File: src/rtl/rv32_prefetch.sv
// RV32 instruction prefetch unit: credit-limited fetch requests, in-order response queue
// with per-entry PC, redirect discard of stale responses, and a stall/flush output stage.
module rv32_prefetch #(
    parameter int unsigned DEPTH    = 4,
    parameter logic [31:0] RESET_PC = 32'h0000_0000
) (
    input  logic        clk,
    input  logic        reset,
    input  logic        stall_in,
    input  logic        flush_in,
    input  logic        branch_taken_in,
    input  logic [31:0] branch_pc_in,
    output logic        instr_read_out,
    output logic [31:0] instr_address_out,
    input  logic        instr_ready_in,
    input  logic        instr_read_valid_in,
    input  logic [31:0] instr_read_value_in,
    output logic [31:0] pc_out,
    output logic [31:0] instr_out,
    output logic        instr_valid_out
);

    localparam int unsigned AW = $clog2(DEPTH);
    localparam int unsigned QW = AW + 1;
    // Back-to-back redirects can push in-flight beyond DEPTH; leave headroom.
    localparam int unsigned CW = AW + 3;
    localparam logic [31:0] NOP = 32'h0000_0013;

    logic [31:0]   q_data [DEPTH];
    logic [31:0]   q_pc   [DEPTH];
    logic [31:0]   pcf    [DEPTH];
    logic [AW-1:0] q_wr;
    logic [AW-1:0] q_rd;
    logic [QW-1:0] q_cnt;
    logic [AW-1:0] pcf_wr;
    logic [AW-1:0] pcf_rd;
    logic [AW-1:0] pcf_widx;
    logic [CW-1:0] out_cnt;
    logic [CW-1:0] discard_cnt;
    logic [CW-1:0] credit_used;
    logic [31:0]   fetch_pc;

    logic accept;
    logic resp;
    logic drop;
    logic push;
    logic pop;

    assign credit_used       = CW'(q_cnt) + out_cnt;
    assign instr_read_out    = (credit_used < CW'(DEPTH)) || branch_taken_in;
    assign instr_address_out = branch_taken_in ? branch_pc_in : fetch_pc;

    assign accept = instr_read_out && instr_ready_in;
    assign resp   = instr_read_valid_in && (out_cnt != '0);
    assign drop   = resp && (branch_taken_in || (discard_cnt != '0));
    assign push   = resp && !drop;
    assign pop    = !stall_in && !flush_in && !branch_taken_in && (q_cnt != '0);

    // The PC FIFO only tracks requests whose responses will be kept; a redirect
    // restarts it with the target request in slot 0.
    assign pcf_widx = branch_taken_in ? '0 : pcf_wr;

    always_ff @(posedge clk or posedge reset) begin
        if (reset) begin
            fetch_pc    <= RESET_PC;
            out_cnt     <= '0;
            discard_cnt <= '0;
        end else begin
            if (accept)
                fetch_pc <= instr_address_out + 32'd4;
            else if (branch_taken_in)
                fetch_pc <= branch_pc_in;

            out_cnt <= out_cnt + CW'(accept) - CW'(resp);

            if (branch_taken_in)
                discard_cnt <= out_cnt - CW'(resp);
            else if (drop)
                discard_cnt <= discard_cnt - 1'b1;
        end
    end

    always_ff @(posedge clk or posedge reset) begin
        if (reset) begin
            pcf_wr <= '0;
            pcf_rd <= '0;
        end else if (branch_taken_in) begin
            pcf_rd <= '0;
            pcf_wr <= accept ? AW'(1) : '0;
        end else begin
            if (accept)
                pcf_wr <= pcf_wr + 1'b1;
            if (push)
                pcf_rd <= pcf_rd + 1'b1;
        end
    end

    always_ff @(posedge clk) begin
        if (accept)
            pcf[pcf_widx] <= instr_address_out;
        if (push) begin
            q_data[q_wr] <= instr_read_value_in;
            q_pc[q_wr]   <= pcf[pcf_rd];
        end
    end

    always_ff @(posedge clk or posedge reset) begin
        if (reset) begin
            q_wr  <= '0;
            q_rd  <= '0;
            q_cnt <= '0;
        end else if (branch_taken_in) begin
            q_wr  <= '0;
            q_rd  <= '0;
            q_cnt <= '0;
        end else begin
            if (push)
                q_wr <= q_wr + 1'b1;
            if (pop)
                q_rd <= q_rd + 1'b1;
            q_cnt <= q_cnt + QW'(push) - QW'(pop);
        end
    end

    // Output stage: stall holds everything, otherwise either pop the head or insert a NOP.
    always_ff @(posedge clk or posedge reset) begin
        if (reset) begin
            instr_out       <= NOP;
            pc_out          <= '0;
            instr_valid_out <= 1'b0;
        end else if (!stall_in) begin
            if (pop) begin
                instr_out       <= q_data[q_rd];
                pc_out          <= q_pc[q_rd];
                instr_valid_out <= 1'b1;
            end else begin
                instr_out       <= NOP;
                instr_valid_out <= 1'b0;
            end
        end
    end

    resp_without_request: assert property (@(posedge clk) disable iff (reset)
        !(instr_read_valid_in && (out_cnt == '0)));

    inflight_saturated: assert property (@(posedge clk) disable iff (reset)
        !(accept && !resp && (&out_cnt)));

    queue_overflow: assert property (@(posedge clk) disable iff (reset)
        !(push && !pop && (q_cnt == QW'(DEPTH))));

endmodule

File: config.mk
export PLATFORM = ihp-sg13g2
export DESIGN_NAME = rv32_prefetch
export DESIGN_NICKNAME = d
export VERILOG_FILES = /design/src/rtl/rv32_prefetch.sv
export SDC_FILE = /design/constraint.sdc
export NUM_CORES = 1
export LEC_CHECK = 0
export BUFFER_PORTS_ARGS = -buffer_cell sg13g2_buf_2
export CAP_MARGIN = 20
export CORE_UTILIZATION = 54
export DETAILED_ROUTE_END_ITERATION = 8
export PLACE_DENSITY = 0.85
export SYNTH_ARGS = -nofsm -noshare
export SYNTH_HDL_FRONTEND = slang
export SYNTH_SLANG_ARGS = --single-unit
File: constraint.sdc
create_clock -name clk -period 2.6 [get_ports clk]
set_clock_uncertainty 0.05 [all_clocks]
set_input_delay 0.52 -clock clk [delete_from_list [all_inputs] [get_ports clk]]
set_output_delay 0.52 -clock clk [all_outputs]
set_load 0.02 [all_outputs]
File: ihp-sg13g2_excerpts/config.mk
# Some lines of ihp-sg13g2/config.mk
# A value set with ?= is a default, which the design's own settings replace.
export DONT_USE_CELLS += \
sg13g2_lgcp_1 \
sg13g2_sighold \
sg13g2_slgcp_1 \
sg13g2_dfrbp_2
export IO_PLACER_V ?= Metal2
export IO_PLACER_H ?= Metal3
export MIN_ROUTING_LAYER    ?= Metal2
export MAX_ROUTING_LAYER    ?= Metal5
File: ihp-sg13g2_excerpts/tech.lef
# Some lines of ihp-sg13g2/lef/sg13g2_tech.lef
LAYER Metal1
  TYPE ROUTING ;
  DIRECTION HORIZONTAL ;
  PITCH 0.42 ;
  WIDTH 0.16 ;
END Metal1
LAYER Metal2
  TYPE ROUTING ;
  DIRECTION VERTICAL ;
  PITCH 0.48 ;
  WIDTH 0.20 ;
END Metal2
LAYER Metal3
  TYPE ROUTING ;
  DIRECTION HORIZONTAL ;
  PITCH 0.42 ;
  WIDTH 0.20 ;
END Metal3
LAYER Metal4
  TYPE ROUTING ;
  DIRECTION VERTICAL ;
  PITCH 0.48 ;
  WIDTH 0.20 ;
END Metal4
LAYER Metal5
  TYPE ROUTING ;
  DIRECTION HORIZONTAL ;
  PITCH 0.42 ;
  WIDTH 0.20 ;
END Metal5
# Some lines of ihp-sg13g2/lef/sg13g2_stdcell.lef
SITE CoreSite
  CLASS CORE ;
  SIZE 0.48 BY 3.78 ;
END CoreSite
File: ihp-sg13g2_excerpts/setRC.tcl
# Some lines of ihp-sg13g2/setRC.tcl
# Resistance in kohm and capacitance in pF, per um of wire. Final timing uses extracted values instead.
set_layer_rc -layer Metal2 -resistance 2.53519E-03 -capacitance 1.69121E-04
set_layer_rc -layer Metal3 -resistance 1.54329E-03 -capacitance 1.82832E-04
set_layer_rc -layer Metal4 -resistance 6.31424E-04 -capacitance 1.66454E-04
set_layer_rc -layer Metal5 -resistance 6.84051E-04 -capacitance 8.57431E-05
set_wire_rc -signal -resistance 2.07259E-03 -capacitance 1.73072E-04
set_wire_rc -clock -resistance 2.48603E-03 -capacitance 1.44812E-04
File: ihp-sg13g2_excerpts/cells.lib
/* Parts of the Liberty data used for synthesis and timing (excerpt, values as in the source). It
   holds, for a selection of cell families, the type with the most total area after synthesis of run
   1. Some cells of the worst setup path after synthesis of run 1 are included. Delay tables are
   given for some arcs of that path, cut to the rows and columns near its slews and loads. Where
   several tables fit an arc's edges, the slowest sets its delay; tables that set no delay on this
   path are left out. Further tables are examples, with their first few index points only.
   Everything else is left out. */
/* ihp-sg13g2/lib/sg13g2_stdcell_typ_1p20V_25C.lib */
library (sg13g2_stdcell_typ_1p20V_25C) {
  delay_model : table_lookup;
  capacitive_load_unit (1,pf);
  leakage_power_unit : "1pW";
  time_unit : "1ns";
  voltage_unit : "1V";
  input_threshold_pct_fall : 50;
  input_threshold_pct_rise : 50;
  nom_temperature : 25;
  nom_voltage : 1.2;
  output_threshold_pct_fall : 50;
  output_threshold_pct_rise : 50;
  slew_lower_threshold_pct_fall : 20;
  slew_lower_threshold_pct_rise : 20;
  slew_upper_threshold_pct_fall : 80;
  slew_upper_threshold_pct_rise : 80;
  operating_conditions (sg13g2_stdcell_typ_1p20V_25C) {
    process : 1;
    temperature : 25;
    voltage : 1.2;
  }
  lu_table_template (TIMING_DELAY_7x7ds1) {
    variable_1 : input_net_transition;
    variable_2 : total_output_net_capacitance;
  }
  power_lut_template (passive_POWER_7x1ds1) {
    variable_1 : input_transition_time;
  }
  cell (sg13g2_buf_1) {
    area : 7.2576;
    pin (X) {
      direction : "output";
      function : "A";
      timing () {
        related_pin : "A";
        timing_sense : positive_unate;
        timing_type : combinational;
        cell_rise (TIMING_DELAY_7x7ds1) {
          index_1 ("0.0186, 0.0966");
          index_2 ("0.001, 0.0234, 0.039");
          values ( \
            "0.0497009, 0.115315, 0.158891", \
            "0.0829743, 0.149228, 0.192875" \
          );
        }
        cell_fall (TIMING_DELAY_7x7ds1) {
          index_1 ("0.0186, 0.0966");
          index_2 ("0.0234, 0.039, 0.0648");
          values ( \
            "0.107891, 0.142774, 0.200168", \
            "0.142136, 0.177085, 0.234525" \
          );
        }
      }
    }
    pin (A) {
      direction : "input";
      capacitance : 0.00226339;
    }
  }
  cell (sg13g2_buf_16) {
    area : 45.36;
    pin (X) {
      direction : "output";
      function : "A";
      timing () {
        related_pin : "A";
        timing_sense : positive_unate;
        timing_type : combinational;
        cell_rise (TIMING_DELAY_7x7ds1) {
          index_1 ("0.0186, 0.0966");
          index_2 ("0.001, 0.3744");
          values ( \
            "0.0559696, 0.129942", \
            "0.09361, 0.168776" \
          );
        }
      }
    }
    pin (A) {
      direction : "input";
      capacitance : 0.0170499;
    }
  }
  cell (sg13g2_buf_2) {
    area : 9.072;
    pin (X) {
      direction : "output";
      function : "A";
      timing () {
        related_pin : "A";
        timing_sense : positive_unate;
        timing_type : combinational;
        cell_rise (TIMING_DELAY_7x7ds1) {
          index_1 ("0.0186, 0.0966");
          index_2 ("0.001, 0.0468, 0.078");
          values ( \
            "0.0560683, 0.126202, 0.169967", \
            "0.0935084, 0.164723, 0.20844" \
          );
        }
      }
    }
    pin (A) {
      direction : "input";
      capacitance : 0.00261926;
    }
  }
  cell (sg13g2_buf_8) {
    area : 23.5872;
    cell_leakage_power : 692.69;
    pin (X) {
      direction : "output";
      function : "A";
      timing () {
        related_pin : "A";
        timing_sense : positive_unate;
        timing_type : combinational;
        cell_rise (TIMING_DELAY_7x7ds1) {
          index_1 ("0.0186, 0.0966");
          index_2 ("0.001, 0.1872");
          values ( \
            "0.0558704, 0.128711", \
            "0.0936785, 0.167695" \
          );
        }
      }
    }
    pin (A) {
      direction : "input";
      capacitance : 0.00856578;
    }
  }
  cell (sg13g2_dfrbpq_1) {
    area : 48.9888;
    cell_leakage_power : 510.516;
    pin (Q) {
      direction : "output";
      function : "IQ";
    }
    pin (CLK) {
      direction : "input";
      capacitance : 0.00276968;
      internal_power () {
        rise_power (passive_POWER_7x1ds1) {
          index_1 ("0.0186, 0.0966");
          values ( \
            "0.0110468, 0.0106605" \
          );
        }
      }
    }
    pin (D) {
      direction : "input";
      capacitance : 0.00141962;
    }
    pin (RESET_B) {
      direction : "input";
      capacitance : 0.00508666;
    }
    ff (IQ,IQN) {
      clear : "RESET_B'";
      clocked_on : "CLK";
      next_state : "D";
    }
  }
  cell (sg13g2_mux2_1) {
    area : 18.144;
    cell_leakage_power : 246.339;
    pin (X) {
      direction : "output";
      function : "(!S*A0)+(S*A1)";
      timing () {
        related_pin : "S";
        timing_sense : negative_unate;
        timing_type : combinational;
        when : "(A0 * !A1)";
        cell_fall (TIMING_DELAY_7x7ds1) {
          index_1 ("0.0966, 0.174");
          index_2 ("0.001, 0.0234, 0.039");
          values ( \
            "0.171992, 0.237997, 0.274246", \
            "0.193266, 0.259153, 0.295551" \
          );
        }
      }
    }
    pin (A0) {
      direction : "input";
      capacitance : 0.00278055;
    }
    pin (A1) {
      direction : "input";
      capacitance : 0.00288461;
    }
    pin (S) {
      direction : "input";
      capacitance : 0.00505031;
    }
  }
}
# Cells and area after synthesis of run 1, for the excerpt's cell types
[synth_cells_by_type]
columns = ["lib_cell", "n", "area_um2"]
rows = [
  ["dfrbpq_1", 502, 24592.4],
  ["mux2_1", 440, 7983.4],
  ["buf_8", 40, 943.5],
  ["buf_1", 76, 551.6],
  ["buf_2", 26, 235.9],
  ["buf_16", 3, 136.1],
  ["other types (31)", 489, 7621.0],
  ["total", 1576, 42063.7],
]

# Slew, load and delay along the worst setup path after synthesis of run 1
# No wires, ideal clock.
[synth_path_start]
path_type = "input port to output port"
port_arrival_ns = 0.5200
[synth_path_arcs]
columns = ["lib_cell", "pins", "edge_in_out", "in_slew_ns", "fanout", "load_pF", "cell_delay_ns", "out_arrival_ns"]
rows = [
  ["buf_8", "A -> X", "rise -> rise", 0.0000, 9, 0.0509, 0.0663, 0.5863],
  ["buf_16", "A -> X", "rise -> rise", 0.0378, 10, 0.0438, 0.0737, 0.6600],
  ["buf_8", "A -> X", "rise -> rise", 0.0257, 10, 0.0299, 0.0706, 0.7306],
  ["buf_2", "A -> X", "rise -> rise", 0.0286, 10, 0.0304, 0.1060, 0.8366],
  ["buf_1", "A -> X", "rise -> rise", 0.0723, 10, 0.0297, 0.1563, 0.9929],
  ["mux2_1", "S -> X", "rise -> fall", 0.1293, 1, 0.0022, 0.1846, 1.1775],
  ["buf_1", "A -> X", "fall -> fall", 0.0329, 6, 0.0327, 0.1350, 1.3125],
]
[synth_path_end]
t_arrival_ns = 1.3125
t_required_ns = 2.0300
slack_ns = 0.7175

==> results.ini, run 1 <==
[critical_path]
worstPathMaxFanout=8
setup.worst_path.end_class=output port
path_cells=buf_1 -> nand4_1 -> nand4_1 -> o21ai_1 -> a21oi_1 -> or2_1 -> buf_2
path_class=flip-flop to output port
cp.required_ns=2.03
crit_top_cell=nand4_1
worstPathArrival_ns=1.82
cp_slowest_cell=o21ai_1
crit_path_start_kind=flip-flop
critical_path.max_stage_delay_ns=0.33

[outcome]
status=complete, but fails checks
failed_checks=max-fanout violations

[yosys]
ys.flop_type=dfrbpq_1
syn-cell-area_um2=42070
synth_top_cell_by_area=dfrbpq_1
ys_warn_count=1
synth_cell_types=37
seq_area_frac_synth_pct=58.46
syn_inst=1576
ys_ff_latch=502
yosys.area.top_type_share_pct=58.46
syn_area_per_cell_um2=26.69
netlist_top_cells_area=dfrbpq_1 (58%), mux2_1 (19%), mux4_1 (8.7%), buf_8 (2.2%), buf_1 (1.3%)

[route]
vias=13600
wire_per_inst_um=32.43
drtIter0Drc=497
dr.pass1.iters=5
wl_metal4_um=1230
wl_metal3_um=31470
metal2_length_um=39330
remaining_drc_errors=0
detail-route-antenna-nets=0
via_per_inst=6.120
wl_um=72050

[pwr]
p_switching_w=0.004408
power_switching_share_pct=18.53
power_w=0.02379
power.share.clock_pct=28.5
p_leak_nw=2096
combPwrFrac_pct=14.2
vdd_drop_max_mv=10.18
seqPwrFrac_pct=57.3
power.density_nw_per_um2=481.8
intPower_w=0.01938

[floorplanning]
dieHeight_um=314.1
num_tap_cells=0
ios=169
start_util_pct=54.76
die_x_um=314.1
core_um2=76820
rows=73
die-area_um2=98660

[final_layout]
drive_gt1_share_pct=13.19
nets=2293
num_antenna_cells=0
finalInstanceArea_um2=49380
syn_to_final_growth_pct=17.38
fill_cells=3312

[global_routing]
grt_pass1_wl_um=110600
overflow=0
grt_pass1_vias=14900
grt_max_degree=17
track_usage_pct=9.472
antenna_found_initial=0

[cts]
htree_levels=4
postCtsSetupRepairBufs=0
clock-sinks=502
cts_buffer_depth=3
cts_tree=done
hold_buffers=0
numCtsBuffers=80
path_clk_slew_ns=0.02
clk_latency_ns=0.32
cts_resized=0
cts-root-buf=buf_16

[timing]
tightest_slew_ns=0.4992
rsz0062_at_grt=no
hold_viol=0
slew_headroom_pct=80.09
slew_viol_final=0
period_minus_slack_ns=2.392
setup-tns-final_ns=0
period_share_pct=92.00
drv_fanout=1
max_freq_ghz=0.4180
setup_viol=0

[place]
place_congestion=0.5290
placed_cell_area_um2=45700
dp_hpwl_um=54490
numPortBuffers=168

[run]
cap_violations=0

[min_path]
hold_path.class=flip-flop to flip-flop

worst max-delay path: cells and delay by family (launching register included):
family	cells	cell delay, ns
flops	1	0.21
buf+inv	2	0.27
simple gates	3	0.45
compound gates	2	0.57
power by group through the flow:
stage / clock network (W) / registers (W) / logic [W]
3_5_place_dp: 0 / 0.0137 / 0.00336
2_1_floorplan: 0 / 0.0135 / 0.00267
4_1_cts: 0.00682 / 0.0136 / 0.00339
5_1_grt: 0.00711 / 0.0138 / 0.00367
3_3_place_gp: 0 / 0.0136 / 0.00324
6_report: 0.00678 / 0.0136 / 0.00338
cell families after synthesis:
family | after synthesis | synth area share (%)
buffers and inverters | 210 | 5.651
flip-flops | 502 | 58.46
other | 1 | 0.01725
XOR/XNOR | 40 | 1.380
AND/OR/NAND/NOR | 166 | 3.779
AO/OA/AOI/OAI | 121 | 3.034
multiplexers | 536 | 27.68
per-stage QoR:
step	setup slack (ns)	hold slack, ns	cells	util, %
after floorplan	0.7175	0.2177	1959	-
after global placement	0.3569	0.2353	2140	59.48
after detailed placement	0.2931	0.2425	2140	59.48
after CTS	0.1935	0.2487	2222	64.27
after global routing	0.04145	0.2680	2222	64.27
final	0.2079	0.2484	2222	64.27
synthesized netlist by cell type, types with 21 or more instances:
| master | instances |
|---|---|
| xor2_1 | 24 |
| mux2_1 | 440 |
| inv_1 | 47 |
| nand2_1 | 30 |
| nor2_1 | 21 |
| buf_2 | 26 |
| a22oi_1 | 35 |
| o21ai_1 | 22 |
| nand3_1 | 23 |
| dfrbpq_1 | 502 |
| buf_1 | 76 |
| a21oi_1 | 37 |
| mux4_1 | 96 |
| buf_8 | 40 |
path summary, 6_finish.rpt:
check	end	slack (ns)	startpoint	depth (start not counted)
max in group asynchronous	pc_out[17]$_DFFE_PP0P_	1.21	reset	5
worst min register to register	instr_out[0]$_DFFE_PP1N_	0.25	instr_out[0]$_DFFE_PP1N_	2
worst max-delay path	instr_read_out	0.21	out_cnt[0]$_DFF_PP0_	7
min in group asynchronous	pc_out[2]$_DFFE_PP0P_	0.52	reset	2
worst max register to register	pcf[3][16]$_DFFE_PP_	0.43	out_cnt[0]$_DFF_PP0_	9
worst min-delay path	instr_out[0]$_DFFE_PP1N_	0.25	instr_out[0]$_DFFE_PP1N_	2
sequential cells by signal (all words and copies together), names as in the netlist, 3 cells and up:
register / flops
discard_cnt: 5
fetch_pc: 32
instr_out: 32
out_cnt: 5
pc_out: 32
pcf: 128
q_cnt: 3
q_data: 128
q_pc: 128
cell type report:
type / instances / area (um^2) / share of cell area (%)
timing repair buffer: 343 / 2963 / 6.001
clock inverter: 1 / 7.258 / 0.01470
multi-input combinational: 863 / 15090 / 30.56
clock buffer: 81 / 3674 / 7.441
tie: 384 / 2787 / 5.644
sequential: 502 / 24590 / 49.81
inverter: 48 / 264.9 / 0.5365
cells in the final DEF (no fill, tap or decap), types with 14 or more instances in the layout:
cell type and count:
a21o_1 17, a21oi_1 37, a22oi_1 35, and2_1 14
buf_1 139, buf_16 81, buf_2 195, dfrbpq_1 502
inv_1 46, mux2_1 440, mux4_1 96, nand2_1 30
nand3_1 23, nand4_1 16, nor2_1 21, o21ai_1 22
tiehi 384, xnor2_1 16, xor2_1 24
layer usage:
metal / part of all wire [%] / vias up / global-route usage, %
Metal1: - / 7107 / -
Metal2: 55 / 6261 / 23.49
Metal3: 44 / 222 / 15.09
Metal4: 1.7 / 9 / 0.08643
Metal5: 0.035 / - / 0
No activity file was read; power rests on OpenSTA's default activity.
==> run 2: changes to the inputs <==
--- a/config.mk
+++ b/config.mk
@@ -5,10 +5,12 @@
 export SDC_FILE = /design/constraint.sdc
 export NUM_CORES = 1
 export LEC_CHECK = 0
+export ABC_AREA = 1
 export BUFFER_PORTS_ARGS = -buffer_cell sg13g2_buf_2
 export CAP_MARGIN = 20
 export CORE_UTILIZATION = 54
 export DETAILED_ROUTE_END_ITERATION = 8
+export HOLD_SLACK_MARGIN = 0.02
 export PLACE_DENSITY = 0.85
 export SYNTH_ARGS = -nofsm -noshare
 export SYNTH_HDL_FRONTEND = slang
==> run 2 against run 1 <==
The flow still finishes with violations (max-fanout violations); non-clock buffer count up 151; largest power group unchanged; worst hold slack worse by 0.012 ns; area after synthesis about the same; cell area up 2.8%; synthesized cell count up 64%; register-to-register slack worse by 0.06 ns; power down 3.0%; via count up 43%; global-route usage up 1.2 points.
==> results.ini, run 2 <==
[outcome]
status=complete, but fails checks  ; unchanged
failed_checks=max-fanout violations  ; unchanged

[yosys]
syn_area_per_cell_um2=16.31  ; was 26.69 um^2
seq_area_frac_synth_pct=58.41  ; was 58.46%
synth_commonest_cells=dfrbpq_1 (502), o21ai_1 (501), nand2_1 (363), a21oi_1 (356), inv_1 (298)  ; was dfrbpq_1 (502), mux2_1 (440), mux4_1 (96), buf_1 (76), inv_1 (47)
synth_top_cell_by_area=dfrbpq_1  ; unchanged
yosys.area.top_type_share_pct=58.41  ; was 58.46%
syn-cell-area_um2=42100  ; was 42070 um^2
synth_cell_types=34  ; was 37
syn_inst=2581  ; was 1576
ys_ff_latch=502  ; unchanged
ys.flop_type=dfrbpq_1  ; unchanged
netlist_top_cells_area=dfrbpq_1 (58%), o21ai_1 (11%), a21oi_1 (7.7%), nand2_1 (6.3%), inv_1 (3.9%)  ; was dfrbpq_1 (58%), mux2_1 (19%), mux4_1 (8.7%), buf_8 (2.2%), buf_1 (1.3%)
yosysMostFrequentCell=dfrbpq_1  ; unchanged
ys_warn_count=1  ; unchanged

[place]
place_congestion=0.5184  ; was 0.5290
dp_cells=3241  ; was 2140
numPortBuffers=168  ; unchanged
place_ws_ns=-0.1548  ; was 0.2931 ns
dp_hpwl_um=62150  ; was 54490 um

[cts]
htree_levels=4  ; unchanged
cts_tree=done  ; unchanged
clk_latency_ns=0.31  ; was 0.32 ns
cts_buffer_depth=3  ; unchanged
clock-sinks=502  ; unchanged
hold_buffers=0  ; unchanged
numCtsBuffers=80  ; unchanged
path_clk_slew_ns=0.02  ; about the same
cts-root-buf=buf_16  ; unchanged

[critical_path]
r2r_setup_slack_ns=0.37  ; was 0.43 ns
cp-endpoint=instr_address_out[27]  ; was instr_read_out
crit_path_start_kind=primary input  ; was flip-flop
cp.required_ns=2.03  ; about the same
cp_slowest_cell=a21oi_1  ; was o21ai_1
setup.worst_path.start=branch_taken_in  ; was out_cnt[0]$_DFF_PP0_
path_cells=buf_2 -> buf_1 -> buf_2 -> buf_1 -> buf_1 -> nand2_1 -> inv_1 -> a21oi_1 -> inv_1 -> buf_2  ; was buf_1 -> nand4_1 -> nand4_1 -> o21ai_1 -> a21oi_1 -> or2_1 -> buf_2
r2r_cells=14  ; was 9
setup.worst_path.end_class=output port  ; unchanged
critical_path.max_stage_delay_ns=0.24  ; was 0.33 ns
worstPathArrival_ns=1.85  ; was 1.82 ns
rr_startpoint=out_cnt[1]$_DFF_PP0_  ; was out_cnt[0]$_DFF_PP0_
worstPathMaxFanout=8  ; unchanged
reg2reg_to=q_data[3][13]$_DFFE_PP_  ; was pcf[3][16]$_DFFE_PP_
path_class=primary input to output port  ; was flip-flop to output port

[timing]
period_minus_slack_ns=2.419  ; was 2.392 ns
setup-tns-final_ns=0  ; unchanged
tightest_slew_ns=0.4132  ; was 0.4992 ns
rsz0062_at_grt=no  ; unchanged
setup_viol=0  ; unchanged
timing.final.ws_setup_ns=0.1807  ; was 0.2079 ns
hold_viol=0  ; unchanged
drv_fanout=1  ; unchanged
slew_viol_final=0  ; unchanged
period_share_pct=93.05  ; was 92.00%
slew_headroom_pct=83.52  ; was 80.09%
max_freq_ghz=0.4133  ; was 0.4180 GHz

[global_routing]
grt_pass1_vias=19280  ; was 14.90k
overflow=0  ; unchanged
antenna_found_initial=0  ; unchanged
grt_max_degree=17  ; unchanged
grt_pass1_wl_um=128300  ; was 110600 um
track_usage_pct=10.70  ; was 9.472%

[route]
vias=19460  ; was 13.60k
wl_metal3_um=33720  ; was 31470 um
detail-route-antenna-nets=0  ; unchanged
remaining_drc_errors=0  ; unchanged
wire_per_inst_um=24.42  ; was 32.43 um
wl_um=81190  ; was 72050 um
drtIter0Drc=1229  ; was 497
dr.pass1.iters=5  ; unchanged
metal2_length_um=43870  ; was 39330 um
via_per_inst=5.854  ; was 6.120
wl_metal4_um=3596  ; was 1230 um

[min_path]
whs_path_depth=2  ; unchanged
hold_path.class=flip-flop to flip-flop  ; unchanged
worst_hold_startpoint=instr_out[8]$_DFFE_PP0N_  ; was instr_out[0]$_DFFE_PP1N_

[final_layout]
utilization_pct=65.94  ; was 64.27%
syn_to_final_growth_pct=20.51  ; was 17.38%
layout_common_cells=dfrbpq_1 (502), o21ai_1 (501), tiehi (384)  ; was dfrbpq_1 (502), mux2_1 (440), tiehi (384)
reg_top3=pcf (128), q_data (128), q_pc (128)  ; unchanged
num_antenna_cells=0  ; unchanged
layout_commonest_cell=dfrbpq_1  ; unchanged
drive_gt1_share_pct=8.842  ; was 13.19%
nets=3396  ; was 2293
instances_no_fill=3325  ; was 2222

[pwr]
vdd_drop_max_mv=12.99  ; was 10.18 mV
power_w=0.02308  ; was 0.02379 W
p_leak_nw=1980  ; was 2096 nW
power.density_nw_per_um2=454.8  ; was 481.8 nW/um^2

[floorplanning]
rows=73  ; unchanged
die-area_um2=98740  ; was 98660 um^2
ios=169  ; unchanged
dieHeight_um=314.2  ; was 314.1 um
die_x_um=314.2  ; was 314.1 um
core_um2=76950  ; was 76820 um^2
num_tap_cells=0  ; unchanged
start_util_pct=54.71  ; was 54.76%

[run]
cap_violations=0  ; unchanged

-- run 2: cell types whose count changed in the layout (fill, tap and decap cells not counted), sizes merged, moves of 32 or more --
| cell | previous run | this run |
|---|---|---|
| a21oi | 37 | 356 |
| buf | 424 | 575 |
| o21ai | 22 | 501 |
| a21o | 18 | 64 |
| nor2 | 21 | 125 |
| inv | 49 | 302 |
| nand2 | 30 | 372 |
| mux4 | 96 | 0 |
| mux2 | 440 | 27 |
| a22oi | 35 | 3 |
-- run 2: cell type report --
cell class | instances | area [um^2]
inverter | 301 | 1649
clock buffer | 81 | 3674
multi-input combinational | 1562 | 14040
timing repair buffer | 494 | 3990
tie | 384 | 2787
fill | 3581 | 26210
clock inverter | 1 | 7.258
sequential | 502 | 24590
-- run 2: per-layer routing --
metal | vias to the layer above | GRT usage (%) | part of all wire (%)
Metal5 | - | 0 | 0
Metal3 | 608 | 15.90 | 42
Metal4 | 0 | 0.4272 | 4.4
Metal2 | 8911 | 27.64 | 54
Metal1 | 9944 | - | -
-- run 2: report_power, final --
| part | internal, W | total, W | switching (W) |
|---|---|---|---|
| Sequential | 0.0128 | 0.0134 | 0.000563 |
| Combinational | 0.00114 | 0.00292 | 0.00178 |
| Clock | 0.00452 | 0.00678 | 0.00225 |
| Total | 0.0185 | 0.0231 | 0.00460 |
-- run 2: worst min-delay path by stage --
stage                                     endpoint  slack (ns)
final                     instr_out[8]$_DFFE_PP0N_        0.24
after global routing       q_data[2][27]$_DFFE_PP_        0.25
after CTS                  q_data[3][23]$_DFFE_PP_        0.24
after detailed placement     q_pc[2][11]$_DFFE_PP_        0.23
after global placement        q_pc[2][1]$_DFFE_PP_        0.23
after floorplan             q_data[1][0]$_DFFE_PP_        0.22
-- run 2: per-stage QoR --
step           hold slack [ns]  instance area, um^2
2_1_floorplan           0.2157                44880
3_3_place_gp            0.2274                47030
3_5_place_dp            0.2308                47030
4_1_cts                 0.2399                50720
5_1_grt                 0.2485                50740
6_report                0.2365                50740
-- run 2: worst max-delay path: cells and delay by family --
family	cells	cell delay (ns)
AOI/OAI and AO/OA	1	0.24
buffers and inverters	8	1.03
and+or+nand+nor	1	0.06
-- run 2: cell families after synthesis --
kind of cell	after synthesis	synth area share [%]
AO/OA/AOI/OAI	924	20.47
AND/OR/NAND/NOR	579	10.61
buffers and inverters	516	8.227
flip-flops	502	58.41
XOR/XNOR	32	1.103
multiplexers	27	1.164
other	1	0.01724
-- run 2: repair_timing --
item,in CTS,in global routing
resized for setup,0,1
endpoints found under the setup margin,0,7
hold endpoints to repair,0,0
setup buffers,0,2
==> run 3: changes to the inputs <==
--- a/config.mk
+++ b/config.mk
@@ -7,11 +7,11 @@
 export LEC_CHECK = 0
 export ABC_AREA = 1
 export BUFFER_PORTS_ARGS = -buffer_cell sg13g2_buf_2
-export CAP_MARGIN = 20
-export CORE_UTILIZATION = 54
+export CORE_UTILIZATION = 60
 export DETAILED_ROUTE_END_ITERATION = 8
 export HOLD_SLACK_MARGIN = 0.02
-export PLACE_DENSITY = 0.85
+export PLACE_DENSITY = 0.9
+export SKIP_CTS_REPAIR_TIMING = 1
 export SYNTH_ARGS = -nofsm -noshare
 export SYNTH_HDL_FRONTEND = slang
 export SYNTH_SLANG_ARGS = --single-unit
==> constraint.sdc (replaced) <==
create_clock -name clk -period 2.33 [get_ports clk]
set_clock_uncertainty 0.05 [all_clocks]
set_input_delay 0.466 -clock clk [delete_from_list [all_inputs] [get_ports clk]]
set_output_delay 0.466 -clock clk [all_outputs]
set_load 0.02 [all_outputs]
==> run 3 against run 2 <==
The flow still finishes with violations (max-fanout violations); sequential share of layout area shrank 0.45 points; combinational power grew 18%; non-clock buffer count grew 47; utilization grew 8.3 points; wire length grew 10%; first-iteration DRC count grew 54%; die area shrank 8.9%; largest cell class unchanged; flip-flop and latch count is the same.
==> results.ini, run 3 (synthesized netlist as in run 2, its figures left out) <==
[route]
wl_um=89460  ; was 81190 um
remaining_drc_errors=0  ; unchanged
detail-route-antenna-nets=0  ; unchanged
via_per_inst=6.118  ; was 5.854
vias=20630  ; was 19.46k
dr.pass1.iters=5  ; unchanged
drtIter0Drc=1888  ; was 1229
wire_per_inst_um=26.53  ; was 24.42 um

[floorplanning]
die_x_um=299.9  ; was 314.2 um
die-area_um2=89940  ; was 98740 um^2
core_um2=68980  ; was 76950 um^2
ios=169  ; unchanged
dieHeight_um=299.9  ; was 314.2 um
start_util_pct=61.04  ; was 54.71%
rows=69  ; was 73
num_tap_cells=0  ; unchanged

[critical_path]
crit_path_start_kind=flip-flop  ; was primary input
setup.worst_path.end_class=flip-flop  ; was output port
crit_top_cell=buf_1
critPathTopFamily=buffers and inverters  ; unchanged
crit_buf_inv=12  ; was 8
worstPathMaxFanout=4  ; was 8
worstPathArrival_ns=2.49  ; was 1.85 ns
critical_path.max_stage_delay_ns=0.20  ; was 0.24 ns
cp_slowest_cell=dfrbpq_2  ; was a21oi_1
cp.required_ns=2.57  ; was 2.03 ns
path_cells=xor2_1 -> nand3_1 -> nand2_2 -> nand2_2 -> nand2_2 -> nand2_2 -> nand2_2 -> nand4_1 -> buf_1 -> buf_1 -> buf_1 -> buf_1 -> buf_1 -> buf_1 -> buf_1 -> buf_1 -> buf_1 -> buf_1 -> buf_1 -> buf_1 -> o21ai_1 -> nor2b_1  ; was buf_2 -> buf_1 -> buf_2 -> buf_1 -> buf_1 -> nand2_1 -> inv_1 -> a21oi_1 -> inv_1 -> buf_2
path_class=flip-flop to flip-flop  ; was primary input to output port

[final_layout]
num_antenna_cells=0  ; unchanged
layout_commonest_cell=o21ai_1  ; was dfrbpq_1
drive_gt1_share_pct=10.05  ; was 8.842%
nets=3443  ; was 3396
finalInstanceArea_um2=51230  ; was 50740 um^2
reg_top3=pcf (128), q_data (128), q_pc (128)  ; unchanged
layout_common_cells=o21ai_1 (501), dfrbpq_1 (497), tiehi (384)  ; was dfrbpq_1 (502), o21ai_1 (501), tiehi (384)
instances_no_fill=3372  ; was 3325
syn_to_final_growth_pct=21.68  ; was 20.51%

[timing]
drv_fanout=1  ; unchanged
hold_viol=0  ; unchanged
setup_viol=0  ; unchanged
period_share_pct=96.93
tightest_slew_ns=0.3675  ; was 0.4132 ns
period_minus_slack_ns=2.258
slew_viol_final=0  ; unchanged
slew_headroom_pct=85.34  ; was 83.52%
max_freq_ghz=0.4428
setup-tns-final_ns=0  ; unchanged
rsz0062_at_grt=yes  ; was no

[outcome]
status=complete, but fails checks  ; unchanged
failed_checks=max-fanout violations  ; unchanged

[min_path]
hold_path.class=primary input to flip-flop  ; was flip-flop to flip-flop

[global_routing]
overflow=0  ; unchanged
grt_pass1_vias=19860  ; was 19.28k
antenna_found_initial=0  ; unchanged
grt_max_degree=17  ; unchanged
track_usage_pct=12.78  ; was 10.70%
grt_pass1_wl_um=138300  ; was 128300 um

[cts]
cts_tree=done  ; unchanged
htree_levels=4  ; unchanged
path_clk_slew_ns=0.03  ; was 0.02 ns
cts-root-buf=buf_8  ; was buf_16
clk_latency_ns=0.40  ; was 0.31 ns
cts_buffer_depth=3  ; unchanged
numCtsBuffers=80  ; unchanged
clock-sinks=502  ; unchanged

[place]
place_congestion=0.5273  ; was 0.5184
placed_cell_area_um2=47360  ; was 47030 um^2
dp_cells=3267  ; was 3241
dp_hpwl_um=63850  ; was 62150 um
numPortBuffers=168  ; unchanged

[pwr]
vdd_drop_max_mv=8.432  ; was 12.99 mV
power.density_nw_per_um2=508.0  ; was 454.8 nW/um^2
p_leak_nw=1510  ; was 1980 nW

[run]
cap_violations=0  ; unchanged

-- run 3: changes by cell type in the layout (fill, tap and decap cells not counted), sizes merged --
cell	change
buf	+47
-- run 3: path summary, 6_finish.rpt --
path,startpoint,end,cells past startpoint,slack (ns)
setup / recovery,out_cnt[2]$_DFF_PP0_,fetch_pc[8]$_DFF_PP0_,22,0.07
max in group asynchronous,reset,instr_out[9]$_DFFE_PP0N_,5,1.22
min in group asynchronous,reset,pc_out[10]$_DFFE_PP0P_,2,0.31
hold / removal,instr_read_value_in[7],q_data[0][7]$_DFFE_PP_,3,0.19
hold reg to reg,instr_out[9]$_DFFE_PP0N_,instr_out[9]$_DFFE_PP0N_,2,0.24
setup reg to reg,out_cnt[2]$_DFF_PP0_,fetch_pc[8]$_DFF_PP0_,22,0.07
-- run 3: area by class of cell --
type	count	area [um^2]
inverters	301	1649
fillers	2663	17750
repair buffers	541	4478
clock inverters	1	7.258
clock buffers	81	3652
tie cells	384	2787
flip-flops and latches	502	24600
multi-input cells	1562	14060
-- run 3: routing by layer --
layer | GRT usage (%) | vias to the layer above | wire, um
Metal1 | - | 10030 | -
Metal2 | 34.37 | 9592 | 47900
Metal3 | 17.84 | 1000 | 35220
Metal4 | 0.5969 | 10 | 6314
Metal5 | 0 | - | 26
-- run 3: worst reg2reg max path: stages, from the launching register on --
cell and delay (ns):
dfrbpq_2 0.20, xor2_1 0.14, nand3_1 0.17, nand2_2 0.06, nand2_2 0.05, nand2_2 0.04, nand2_2 0.06, nand2_2 0.05
nand4_1 0.20, buf_1 0.11, buf_1 0.07, buf_1 0.08, buf_1 0.08, buf_1 0.07, buf_1 0.07, buf_1 0.08
buf_1 0.07, buf_1 0.07, buf_1 0.07, buf_1 0.06, buf_1 0.09, o21ai_1 0.10, nor2b_1 0.11
-- run 3: metrics by stage --
step | util, % | total power (W) | hold WS [ns] | setup WS, ns
6_report | 74.27 | 0.02603 | 0.1935 | 0.07164
5_1_grt | 74.27 | 0.02685 | 0.1345 | -0.07311
4_1_cts | 73.96 | 0.02593 | 0.1362 | -0.1214
3_5_place_dp | 68.65 | 0.01826 | 0.2312 | -0.1222
3_3_place_gp | 68.64 | 0.01798 | 0.2269 | -0.04295
2_1_floorplan | - | 0.01709 | 0.2157 | 0.1553
-- run 3: report_power, final --
group | internal (W) | switching, W
clock | 0.00502 | 0.00257
sequential | 0.0143 | 0.000687
combinational | 0.00130 | 0.00214
total | 0.0206 | 0.00540
